## src/rtl/bram1_pkg.sv

```systemverilog
// Shared helpers for the BRAM1 server adapter: read latency and credit counter width.
package bram1_pkg;

  function automatic int lat_f(input int pipelined);
    return 1 + pipelined;
  endfunction

  // Credit counter must represent 0..depth inclusive.
  function automatic int credit_w_f(input int depth);
    return $clog2(depth + 1);
  endfunction

endpackage

```

## src/rtl/bram1_rsp_fifo.sv

```systemverilog
// Response buffer: circular FIFO of read data, registered head, no bypass path.
module bram1_rsp_fifo import bram1_pkg::*; #(
  parameter int DATA_WIDTH = 1,
  parameter int RSP_DEPTH  = 4
) (
  input  logic                  clk_i,
  input  logic                  rst_i,
  input  logic                  push_i,
  input  logic [DATA_WIDTH-1:0] push_data_i,
  input  logic                  pop_i,
  output logic                  valid_o,
  output logic [DATA_WIDTH-1:0] data_o
);
  localparam int PW = $clog2(RSP_DEPTH);
  localparam int CW = credit_w_f(RSP_DEPTH);

  logic [DATA_WIDTH-1:0] mem_q [RSP_DEPTH];
  logic [PW-1:0]         wr_q, rd_q;
  logic [CW-1:0]         cnt_q;

  // Pointers wrap at RSP_DEPTH, which need not be a power of two.
  function automatic logic [PW-1:0] inc_f(input logic [PW-1:0] p);
    return (p == PW'(RSP_DEPTH - 1)) ? '0 : p + PW'(1);
  endfunction

  always_ff @(posedge clk_i) begin
    if (push_i) mem_q[wr_q] <= push_data_i;
  end

  always_ff @(posedge clk_i) begin
    if (rst_i) begin
      wr_q  <= '0;
      rd_q  <= '0;
      cnt_q <= '0;
    end else begin
      if (push_i) wr_q <= inc_f(wr_q);
      if (pop_i)  rd_q <= inc_f(rd_q);
      cnt_q <= cnt_q + CW'(push_i) - CW'(pop_i);
    end
  end

  assign valid_o = (cnt_q != '0);
  assign data_o  = mem_q[rd_q];

endmodule

```

## src/rtl/bram1_server_adapter.sv

```systemverilog
// Request/response wrapper around a single-port BRAM: credit-based flow control
// guarantees every issued read has a slot in the response buffer.
module bram1_server_adapter import bram1_pkg::*; #(
  parameter int PIPELINED  = 0,
  parameter int ADDR_WIDTH = 1,
  parameter int DATA_WIDTH = 1,
  parameter int RSP_DEPTH  = 4
) (
  input  logic                  CLK,
  input  logic                  RST,
  input  logic                  req_valid,
  output logic                  req_ready,
  input  logic                  req_we,
  input  logic [ADDR_WIDTH-1:0] req_addr,
  input  logic [DATA_WIDTH-1:0] req_data,
  output logic                  rsp_valid,
  input  logic                  rsp_ready,
  output logic [DATA_WIDTH-1:0] rsp_data,
  output logic                  bram_en,
  output logic                  bram_we,
  output logic [ADDR_WIDTH-1:0] bram_addr,
  output logic [DATA_WIDTH-1:0] bram_di,
  input  logic [DATA_WIDTH-1:0] bram_do
);
  localparam int LAT = lat_f(PIPELINED);
  localparam int CW  = credit_w_f(RSP_DEPTH);

  logic [CW-1:0]  credit_q, credit_d;
  logic [LAT-1:0] vld_q, vld_d;
  logic           acc, rd_acc, pop, fifo_valid;

  // Credits cover both buffered entries and reads still inside the BRAM pipe.
  assign req_ready = !RST && (credit_q < CW'(RSP_DEPTH));
  assign acc       = req_valid && req_ready;
  assign rd_acc    = acc && !req_we;

  assign bram_en   = acc;
  assign bram_we   = acc && req_we;
  assign bram_addr = req_addr;
  assign bram_di   = req_data;

  assign rsp_valid = fifo_valid && !RST;
  assign pop       = rsp_valid && rsp_ready;

  always_comb begin
    vld_d    = LAT'({vld_q, rd_acc});
    credit_d = credit_q + CW'(rd_acc) - CW'(pop);
  end

  always_ff @(posedge CLK) begin
    if (RST) begin
      vld_q    <= '0;
      credit_q <= '0;
    end else begin
      vld_q    <= vld_d;
      credit_q <= credit_d;
    end
  end

  bram1_rsp_fifo #(
    .DATA_WIDTH (DATA_WIDTH),
    .RSP_DEPTH  (RSP_DEPTH)
  ) u_fifo (
    .clk_i       (CLK),
    .rst_i       (RST),
    .push_i      (vld_q[LAT-1]),
    .push_data_i (bram_do),
    .pop_i       (pop),
    .valid_o     (fifo_valid),
    .data_o      (rsp_data)
  );

endmodule

```

## config.mk

```make
export PLATFORM = asap7
export DESIGN_NAME = bram1_server_adapter
export DESIGN_NICKNAME = d
export VERILOG_FILES = /design/src/rtl/bram1_pkg.sv /design/src/rtl/bram1_rsp_fifo.sv /design/src/rtl/bram1_server_adapter.sv
export SDC_FILE = /design/constraint.sdc
export NUM_CORES = 1
export LEC_CHECK = 0
export ABC_AREA = 1
export BUFFER_PORTS_ARGS = -buffer_cell BUFx2_ASAP7_75t_R
export CORE_MARGIN = 2
export CORE_UTILIZATION = 30
export CORNER = TC
export CTS_CLUSTER_SIZE = 28
export DETAILED_ROUTE_END_ITERATION = 6
export GPL_ROUTABILITY_DRIVEN = 1
export PLACE_DENSITY_LB_ADDON = 0.3
export SKIP_LAST_GASP = 1
export SLEW_MARGIN = 20
export SYNTH_ARGS = -nofsm -noshare
export SYNTH_HDL_FRONTEND = slang
export SYNTH_HIERARCHICAL = 1
export SYNTH_MINIMUM_KEEP_SIZE = 0
export SYNTH_SLANG_ARGS = --single-unit
```

## constraint.sdc

```tcl
# times in ps, capacitances in fF
create_clock -name CLK -period 570 [get_ports CLK]
set_input_delay 28.5 -clock CLK [delete_from_list [all_inputs] [get_ports CLK]]
set_output_delay 28.5 -clock CLK [all_outputs]
set_load 2 [all_outputs]
```

== Word level (Yosys, flattened, before mapping) ==
Memories as Yosys holds them, arrays and structs flattened. A register that Yosys moved wholly into a read port is not among the register bits.
Index checks and enable logic that the tools add are counted.
W data, S select, Z words.

* Flip-flop bits (word level): 11
* Bits in writable memories: 4
* Input port bits: 8
* Output and inout port bits: 7
* Word-level logic and storage cells: 30
* Memories: 1

* $add $sub $neg: 6
* Magnitude comparators: 1
* Equality and inequality tests: 2
* Mux-type cells: 6
* Reduce and logical (&&, ||, !) cells: 9

{| class="wikitable"
|+ Memory list
! name !! words !! bits a word !! read ports !! clocked after Yosys merged registers in !! write ports !! line !! source
|-
| u_fifo.mem_q || 4 || 1 || 1 || 1 || 1 || bram1_rsp_fifo.sv:17 || <nowiki>logic [DATA_WIDTH-1:0] mem_q [RSP_DEPTH];</nowiki>
|}

{| class="wikitable"
|+ Operators with widths
! cell !! number
|-
| $mux W2 || 4
|-
| $add A3 B1 Y3 || 2
|-
| $logic_and A1 B1 Y1 || 6
|-
| $sub A3 B1 Y3 || 2
|-
| $add A2 B1 Y2 const B || 2
|-
| $eq A2 B2 Y1 const B || 2
|-
| $lt A3 B3 Y1 const B || 1
|-
| $reduce_bool A3 Y1 || 1
|-
| $logic_not A1 Y1 || 2
|-
| $mux W1 || 2
|}

== Logic depth before layout (Yosys ltp) ==
Gate-level depths: netlist of run 1.

* Depth after elaboration: 6
* Gate-level depth with buffers: 10
* Depth with buffers taken out: 10

== Hierarchy ==
The synthesis of run 1 kept the hierarchy.

{| class="wikitable"
|+ By module, submodules not included
! module !! instances !! cells an instance !! area an instance (um^2) !! sequential area each (um^2)
|-
| bram1_rsp_fifo || 1 || 72 || 9.521 || 3.791
|-
| bram1_server_adapter || 1 || 36 || 4.884 || 1.166
|}

== Worst setup path before layout of run 1 ==
OpenSTA, ideal clock, no wires.

* Kind: register to register
* Start point: register u_fifo.cnt_q[1]
* End point: register u_fifo.cnt_q[1]
* Library setup time: 20.6 ps
* Arrival: 278.8 ps
* Required time: 549.4 ps
* Slack: 270.6 ps
* Cell stages (with the launch flop): 9
* Path buffers: 0
* Period minus slack after synthesis: 299.4 ps
* Cell sequence: DFFHQNx1 AND2x2 NAND2x1 NAND3x2 INVx3 XOR2x2 NOR2x1 FAx1 NOR2x1

* Cells in the longest elaborated chain, start to end: 4
* Elaborated cells on any way between the ends: 5
* Those cells by class: 2 x add/sub; 3 x reduce/logical

{| class="wikitable"
|+ Ends and longest elaborated chain
! element !! line !! source
|-
| from (decl) || bram1_rsp_fifo.sv:19 || <nowiki>logic [CW-1:0] cnt_q;</nowiki>
|-
| from (signal assigned) || bram1_rsp_fifo.sv:38 || <nowiki>cnt_q <= cnt_q + CW'(push_i) - CW'(pop_i);</nowiki>
|-
| $reduce_bool A3 Y1 || bram1_rsp_fifo.sv:42 || <nowiki>assign valid_o = (cnt_q != '0);</nowiki>
|-
| via fifo_valid || bram1_server_adapter.sv:30 || <nowiki>logic acc, rd_acc, pop, fifo_valid;</nowiki>
|-
| $logic_and A1 B1 Y1 || bram1_server_adapter.sv:42 || <nowiki>assign rsp_valid = fifo_valid && !RST;</nowiki>
|-
| $logic_and A1 B1 Y1 || bram1_server_adapter.sv:43 || <nowiki>assign pop = rsp_valid && rsp_ready;</nowiki>
|-
| via pop || bram1_server_adapter.sv:30 ||
|-
| $sub A3 B1 Y3 || bram1_rsp_fifo.sv:38 ||
|}

The timed path passes the listed nets, and every way through them passes these cells.
A chain may end at the register's enable or synchronous reset.

== Final worst setup path of run 1 ==
Same ends and word-level chain as after synthesis.

==> impl_results.md, run 1 <==
- IO Port Bufs: 10
- Reg2reg setup slack: 257 ps
- Vias in the first global route: approximately 830
- Hold Crit Class: primary input to flip-flop
- H-tree depth: 1
- Worst flop-to-flop path endpoint: u_fifo/cnt_q[1]
- Reg clk slew, reported paths: approximately 35 ps
- Critical Path Sink Type: flip-flop
- Fmax: 3.20 GHz
- Chip Width: around 11 um
- P_leak: 13.0 nW
- # hold bufs at CTS: 0
- Clock Latency Late Sink: between 40 and 50 ps
- Fin Setup TNS: 0 ps
- Area leader, netlist: DFFHQNx1
- Wirelength per Cell: approximately 1.2 um
- Max-slew violation count: 0
- Seq/Total Area, Yosys: between 30 and 40%
- Overflow after GRT: 0
- Root Driver: BUFx2
- Vias per std cell: 4.60
- DR vias: 772
- Critical R2R Launch: u_fifo/cnt_q[1]
- Synth Register Bits: 17
- Outcome: finished clean
- Worst Reg-to-Reg Cells: 8
- Arrival time at the worst endpoint: roughly 350 ps
- Synth Net Count: 118
- Total Power: 134 uW
- M2 wire length: 82 um
- Fin. Hold Viols: 0
- Slew HR: 75.1%
- Max-Cap Viols: 0
- CP Class: flip-flop to flip-flop
- Remaining DRCs: 0
- Ys Warns: 33
- Post-CTS Setup Inserts: 0
- Global Route Usage Sum: around 2.3%
- Clock sink count: 17
- First-pass GRT wire length: 360 um
- Crit path from: u_fifo/cnt_q[1]
- Crit path capture: u_fifo/cnt_q[1]
- Layout cell share with drive strength beyond 1: 31.4%
- Initial DRT Pass Iterations: 2
- Syn_area_per_cell: approximately 0.13 sq um
- Starting Density: 31.1%
- Largest net degree at the start of global routing: 11
- Num CTS Buffers: 3
- Fin nets: 129
- Core footprint: 46.3 sq um
- I/O pin cnt: 15
- Cell Rows: 25
- Routed wl M4: 27 um
- Inserted Diodes: 0
- VDD IR max: 1210 uV
- Synth top area share: around a third
- Area contributors post-synth: DFFHQNx1 (34%), OAI21x1 (11%), NOR2x1 (6.1%)
- Clk_skew: 4.37 ps
- DIE AREA: ~120 sq um
- Mapped Cells: between 100 and 150
- Tcrit/Tclk final: 54.9%
- Tmin final: 313 ps
- Cell area power density: around 8100 mW/mm^2
- CTS max path bufs: 2
- Final-report setup violation count: 0
- Data required, critical path: 604 ps
- Post-DRT Antenna Nets: 0
- Syn-to-layout area delta: 14.7%
- Placer Congestion: about 0.52
- DRT Wirelength: 204 um
- Resized Gates After CTS: 0
- Post-DP HPWL: roughly 170 um
- Post-synth cell types: 26
- Critical path fanouts, max: 7
- CTS tree: done
- RSZ-0062 raised after global routing: false
- Die height: 10.9 um
- Startpoint Class: flip-flop
- Synth Cell Area: 14.4 sq um
- Detailed router's first-iteration violation count: 20
- Routed wl M3: 88 um
- Worst-Margin Slew: 79.8 ps
==> layer usage <==
metal / track usage [%] / vias to the layer above
M1: - / 344
M4: 2.31 / 6
M5: 0.645 / 2
M3: 3.93 / 19
M6: 0.0516 / 0
M7: 0 / -
M2: 4.39 / 401
==> critical path, stage by stage (launching register included) <==
cell      delay [ps]
DFFHQNx1          76
AND2x2            33
NAND2x1           17
NAND3x2           27
INVx3             19
XOR2x2            40
NOR2x1            14
FAx1              59
NOR2x1            16
==> where the power goes <==
part / internal, mW / leakage [nW] / switching [mW]
registers: 0.0482 / 3.77 / 0.00656
clock network: 0.0128 / 0.512 / 0.0122
logic: 0.0248 / 8.71 / 0.0299
total: 0.0858 / 13.0 / 0.0487
==> final cells by class <==
type | instances | area (sq um)
clock buffers | 4 | 0.423
fillers | 237 | 29.8
inverters | 21 | 1.12
multi-input cells | 66 | 7.83
flip-flops and latches | 17 | 4.96
well taps | 50 | 1.46
repair buffers | 10 | 0.729
==> worst min-delay path by stage <==
stage                  start         endpoint  slack [ps]  depth (start not counted)
finish               bram_do  u_fifo/mem_q[3]          10                          3
global route         bram_do  u_fifo/mem_q[1]          10                          3
CTS                  bram_do  u_fifo/mem_q[3]          10                          3
detailed placement  req_addr        bram_addr          57                          0
global placement    req_addr        bram_addr          57                          0
floorplan                RST      credit_q[0]          40                          2
==> layout by cell type, fill, tap and decap left out, drive strengths merged <==
cell type,instances
FA,2
NAND3,4
NOR2,12
OR3,4
AOI21,5
OAI21,14
NAND2,8
AND3,3
INV,21
XOR2,5
OR2,1
AOI211,1
BUF,14
AO21,1
NOR3,1
AND2,5
DFFHQN,17
==> stage by stage <==
step | utilization [%] | hold WS [ps] | setup WS (ps) | instances | cell area, sq um
final | 35.7 | 9.57 | 257 | 168 | 16.5
after global routing | 35.7 | 9.57 | 243 | 168 | 16.5
after CTS | 35.7 | 9.71 | 256 | 168 | 16.5
after detailed placement | 34.8 | 57.0 | 257 | 164 | 16.1
after global placement | 34.8 | 57.0 | 262 | 164 | 16.1
after floorplan | - | 40.3 | 271 | 108 | 14.4
==> cells in the mapped netlist <==
cell type   n
DFFHQNx1   17
OAI21x1    14
INVx1      13
NOR2x1     10
NAND2x1     7
AND2x2      5
AOI21x1     5
INVx2       4
OR3x1       4
XOR2x2      4
AND3x1      3
NAND3x1     3
BUFx2       2
FAx1        2
INVx3       2
INVx4       2
NOR2x2      2
AO21x1      1
AOI211x1    1
BUFx12f     1
BUFx3       1
NAND2x2     1
NAND3x2     1
NOR3x2      1
OR2x2       1
XOR2x1      1
==> logic make-up (layout without fill, tap and decap cells) <==
family	after synthesis	in the layout	share of synthesized area (%)
and+or+nand+nor	38	38	28.6
buffers and inverters	25	35	11.2
AOI/OAI and AO/OA	21	21	17.2
DFF	17	17	34.4
xor gates and xnor gates	5	5	5.67
adders and majority gates	2	2	2.83
No activity file was read; power rests on OpenSTA's default activity.
==> run 2: changes to the inputs <==
==> constraint.sdc (replaced) <==
# times in ps, capacitances in fF
create_clock -name CLK -period 320 [get_ports CLK]
set_input_delay 16 -clock CLK [delete_from_list [all_inputs] [get_ports CLK]]
set_output_delay 16 -clock CLK [all_outputs]
set_load 2 [all_outputs]
==> run 2 against run 1 <==
Effect of this change:
- worst setup slack worse by 230 ps
- clock power is 74% higher
- count of clock-buffer cells in the layout stayed put
- fmax is 7.0% higher
- largest power group is now combinational logic
==> impl_results.md, run 2 (same netlist as run 1, synthesis figures left out) <==
- RSZ-0062 raised after global routing: false
- Routed wl M4: 28 um (+3.7%)
- Data required, critical path: 355 ps (-249 ps)
- H-tree depth: 1 (unchanged)
- Most frequent cells in the layout: DFFHQNx1 (17), BUFx2 (15), OAI21x1 (14)
- Max-Cap Viols: 0 (unchanged)
- Fillers: 228 (-3.8%)
- Fin. Hold Viols: 0 (unchanged)
- Layout cell share with drive strength beyond 1: 33.6% (+2.3 points)
- Worst-Margin Slew: 62.7 ps (-17.1 ps)
- CTS max path bufs: 2 (unchanged)
- Chip Width: 10.9 um (unchanged)
- Post-DP HPWL: 171 um (+1.8%)
- Remaining DRCs: 0 (unchanged)
- Final core utilization: 36.4% (+0.69 points)
- VDD IR max: 2770 uV (+130%)
- Startpoint Class: flip-flop
- Die height: 10.9 um (unchanged)
- Leading cell type in the layout, fill and taps excluded: DFFHQNx1
- Wirelength per Cell: 1.16 um (-4.7%)
- M2 wire length: 82 um (unchanged)
- Vias per std cell: 4.66 (+1.5%)
- CP Class: flip-flop to flip-flop
- Reg clk slew, reported paths: 31 ps (-3 ps)
- I/O pin cnt: 15 (unchanged)
- Clock Latency Late Sink: 45 ps (about the same)
- Critical Path Sink Type: flip-flop
- Post-DRT Antenna Nets: 0 (unchanged)
- Overflow after GRT: 0 (unchanged)
- Reg area: 4.96 sq um (unchanged)
- Initial DRT Pass Iterations: 2 (unchanged)
- Detailed router's first-iteration violation count: 13 (-35%)
- Tcrit/Tclk final: 91.3% (+36 points)
- Max-slew violation count: 0 (unchanged)
- Placement Setup Slack: 24.9 ps (-232 ps)
- Critical path fanouts, max: 7 (unchanged)
- Num CTS Buffers: 3 (unchanged)
- Syn-to-layout area delta: 16.9%
- Outcome: finished clean
- Multi-input logic area: 7.83 sq um (unchanged)
- Hold Crit Class: primary input to flip-flop
- First-pass GRT wire length: 359 um (-0.28%)
- Fin Setup TNS: 0 ps (unchanged)
- Arrival time at the worst endpoint: 327 ps (-20 ps)
- Clk_skew: 3.07 ps (-1.29 ps)
- Fin nets: 133 (+3.1%)
- Inserted Diodes: 0 (unchanged)
- Largest net degree at the start of global routing: 11 (unchanged)
- Cell Rows: 25 (unchanged)
- Vias in the first global route: 810 (-2.3%)
- CTS tree: done
- Clock sink count: 17 (unchanged)
- Global Route Usage Sum: 2.28% (-0.0061 points)
- Starting Density: 31.1% (unchanged)
- Cell area power density: 14,300 mW/mm^2 (+75%)
- Tmin final: 292 ps (-20.6 ps)
- Resized Gates After CTS: 0 (unchanged)
- Worst hold slack: 1.45 ps (-8.12 ps)
- Total Power: 240 uW (+79%)
- IO Port Bufs: 10 (unchanged)
- Slew HR: 80.4% (+5.4 points)
- Root Driver: BUFx2
- DIE AREA: 119 sq um (unchanged)
- DR vias: 802 (+3.9%)
- Routed wl M3: 82 um (-6.8%)
- Placer Congestion: 0.514 (-0.37%)
- Final worst slack: 27.9 ps (-229 ps)
- DRT Wirelength: 199 um (-2.5%)
- Core footprint: 46.3 sq um (unchanged)
- P_leak: 13.4 nW (+3.3%)
- Final-report setup violation count: 0 (unchanged)
- Fmax: 3.42 GHz (+7.0%)
[run 2: changes by cell type in the layout (fill, tap and decap cells not counted), sizes merged]
cell,delta
BUF,+4
[run 2: repair_timing]
action	in CTS	in global routing
hold endpoints to repair	7	0
hold buffers	2	0
setup buffers	0	0
[run 2: metal layers]
metal	part of all wire (%)	vias to the layer above	GRT usage (%)
M1	-	354	-
M2	41	420	4.71
M3	41	20	3.70
M4	14	6	2.21
M5	2.5	2	0.645
M6	0	0	0.0516
M7	0	-	0
[run 2: worst paths after layout]
kind,start,end,slack [ps],depth (start not counted)
hold / removal,req_valid,vld_q,1,3
setup / recovery,u_fifo/cnt_q[2],u_fifo/cnt_q[1],28,8
setup reg to reg,u_fifo/cnt_q[2],u_fifo/cnt_q[1],28,8
hold reg to reg,u_fifo/mem_q[2],u_fifo/mem_q[2],65,3
[run 2: per-stage QoR]
step / instances / cell area [sq um]
4_1_cts: 172 / 16.8
5_1_grt: 172 / 16.8
2_1_floorplan: 108 / 14.4
6_report: 172 / 16.8
3_5_place_dp: 166 / 16.3
3_3_place_gp: 166 / 16.3
[run 2: power by group]
| part | internal [mW] | switching, mW |
|---|---|---|
| logic | 0.0458 | 0.0549 |
| registers | 0.0859 | 0.0103 |
| clock network | 0.0227 | 0.0206 |
[run 2: area by class of cell]
type                    instances  area share [%]
multi-input cells              66            46.5
flip-flops and latches         17            29.4
well taps                      50            8.66
inverters                      21            6.67
repair buffers                 14            6.23
clock buffers                   4            2.51
[run 2: critical path, stage by stage (launching register included)]
cell,delay [ps]
DFFHQNx1,65
AND2x2,27
NAND2x1,17
NAND3x2,26
INVx3,19
XOR2x2,40
NOR2x1,14
FAx1,56
NOR2x1,16
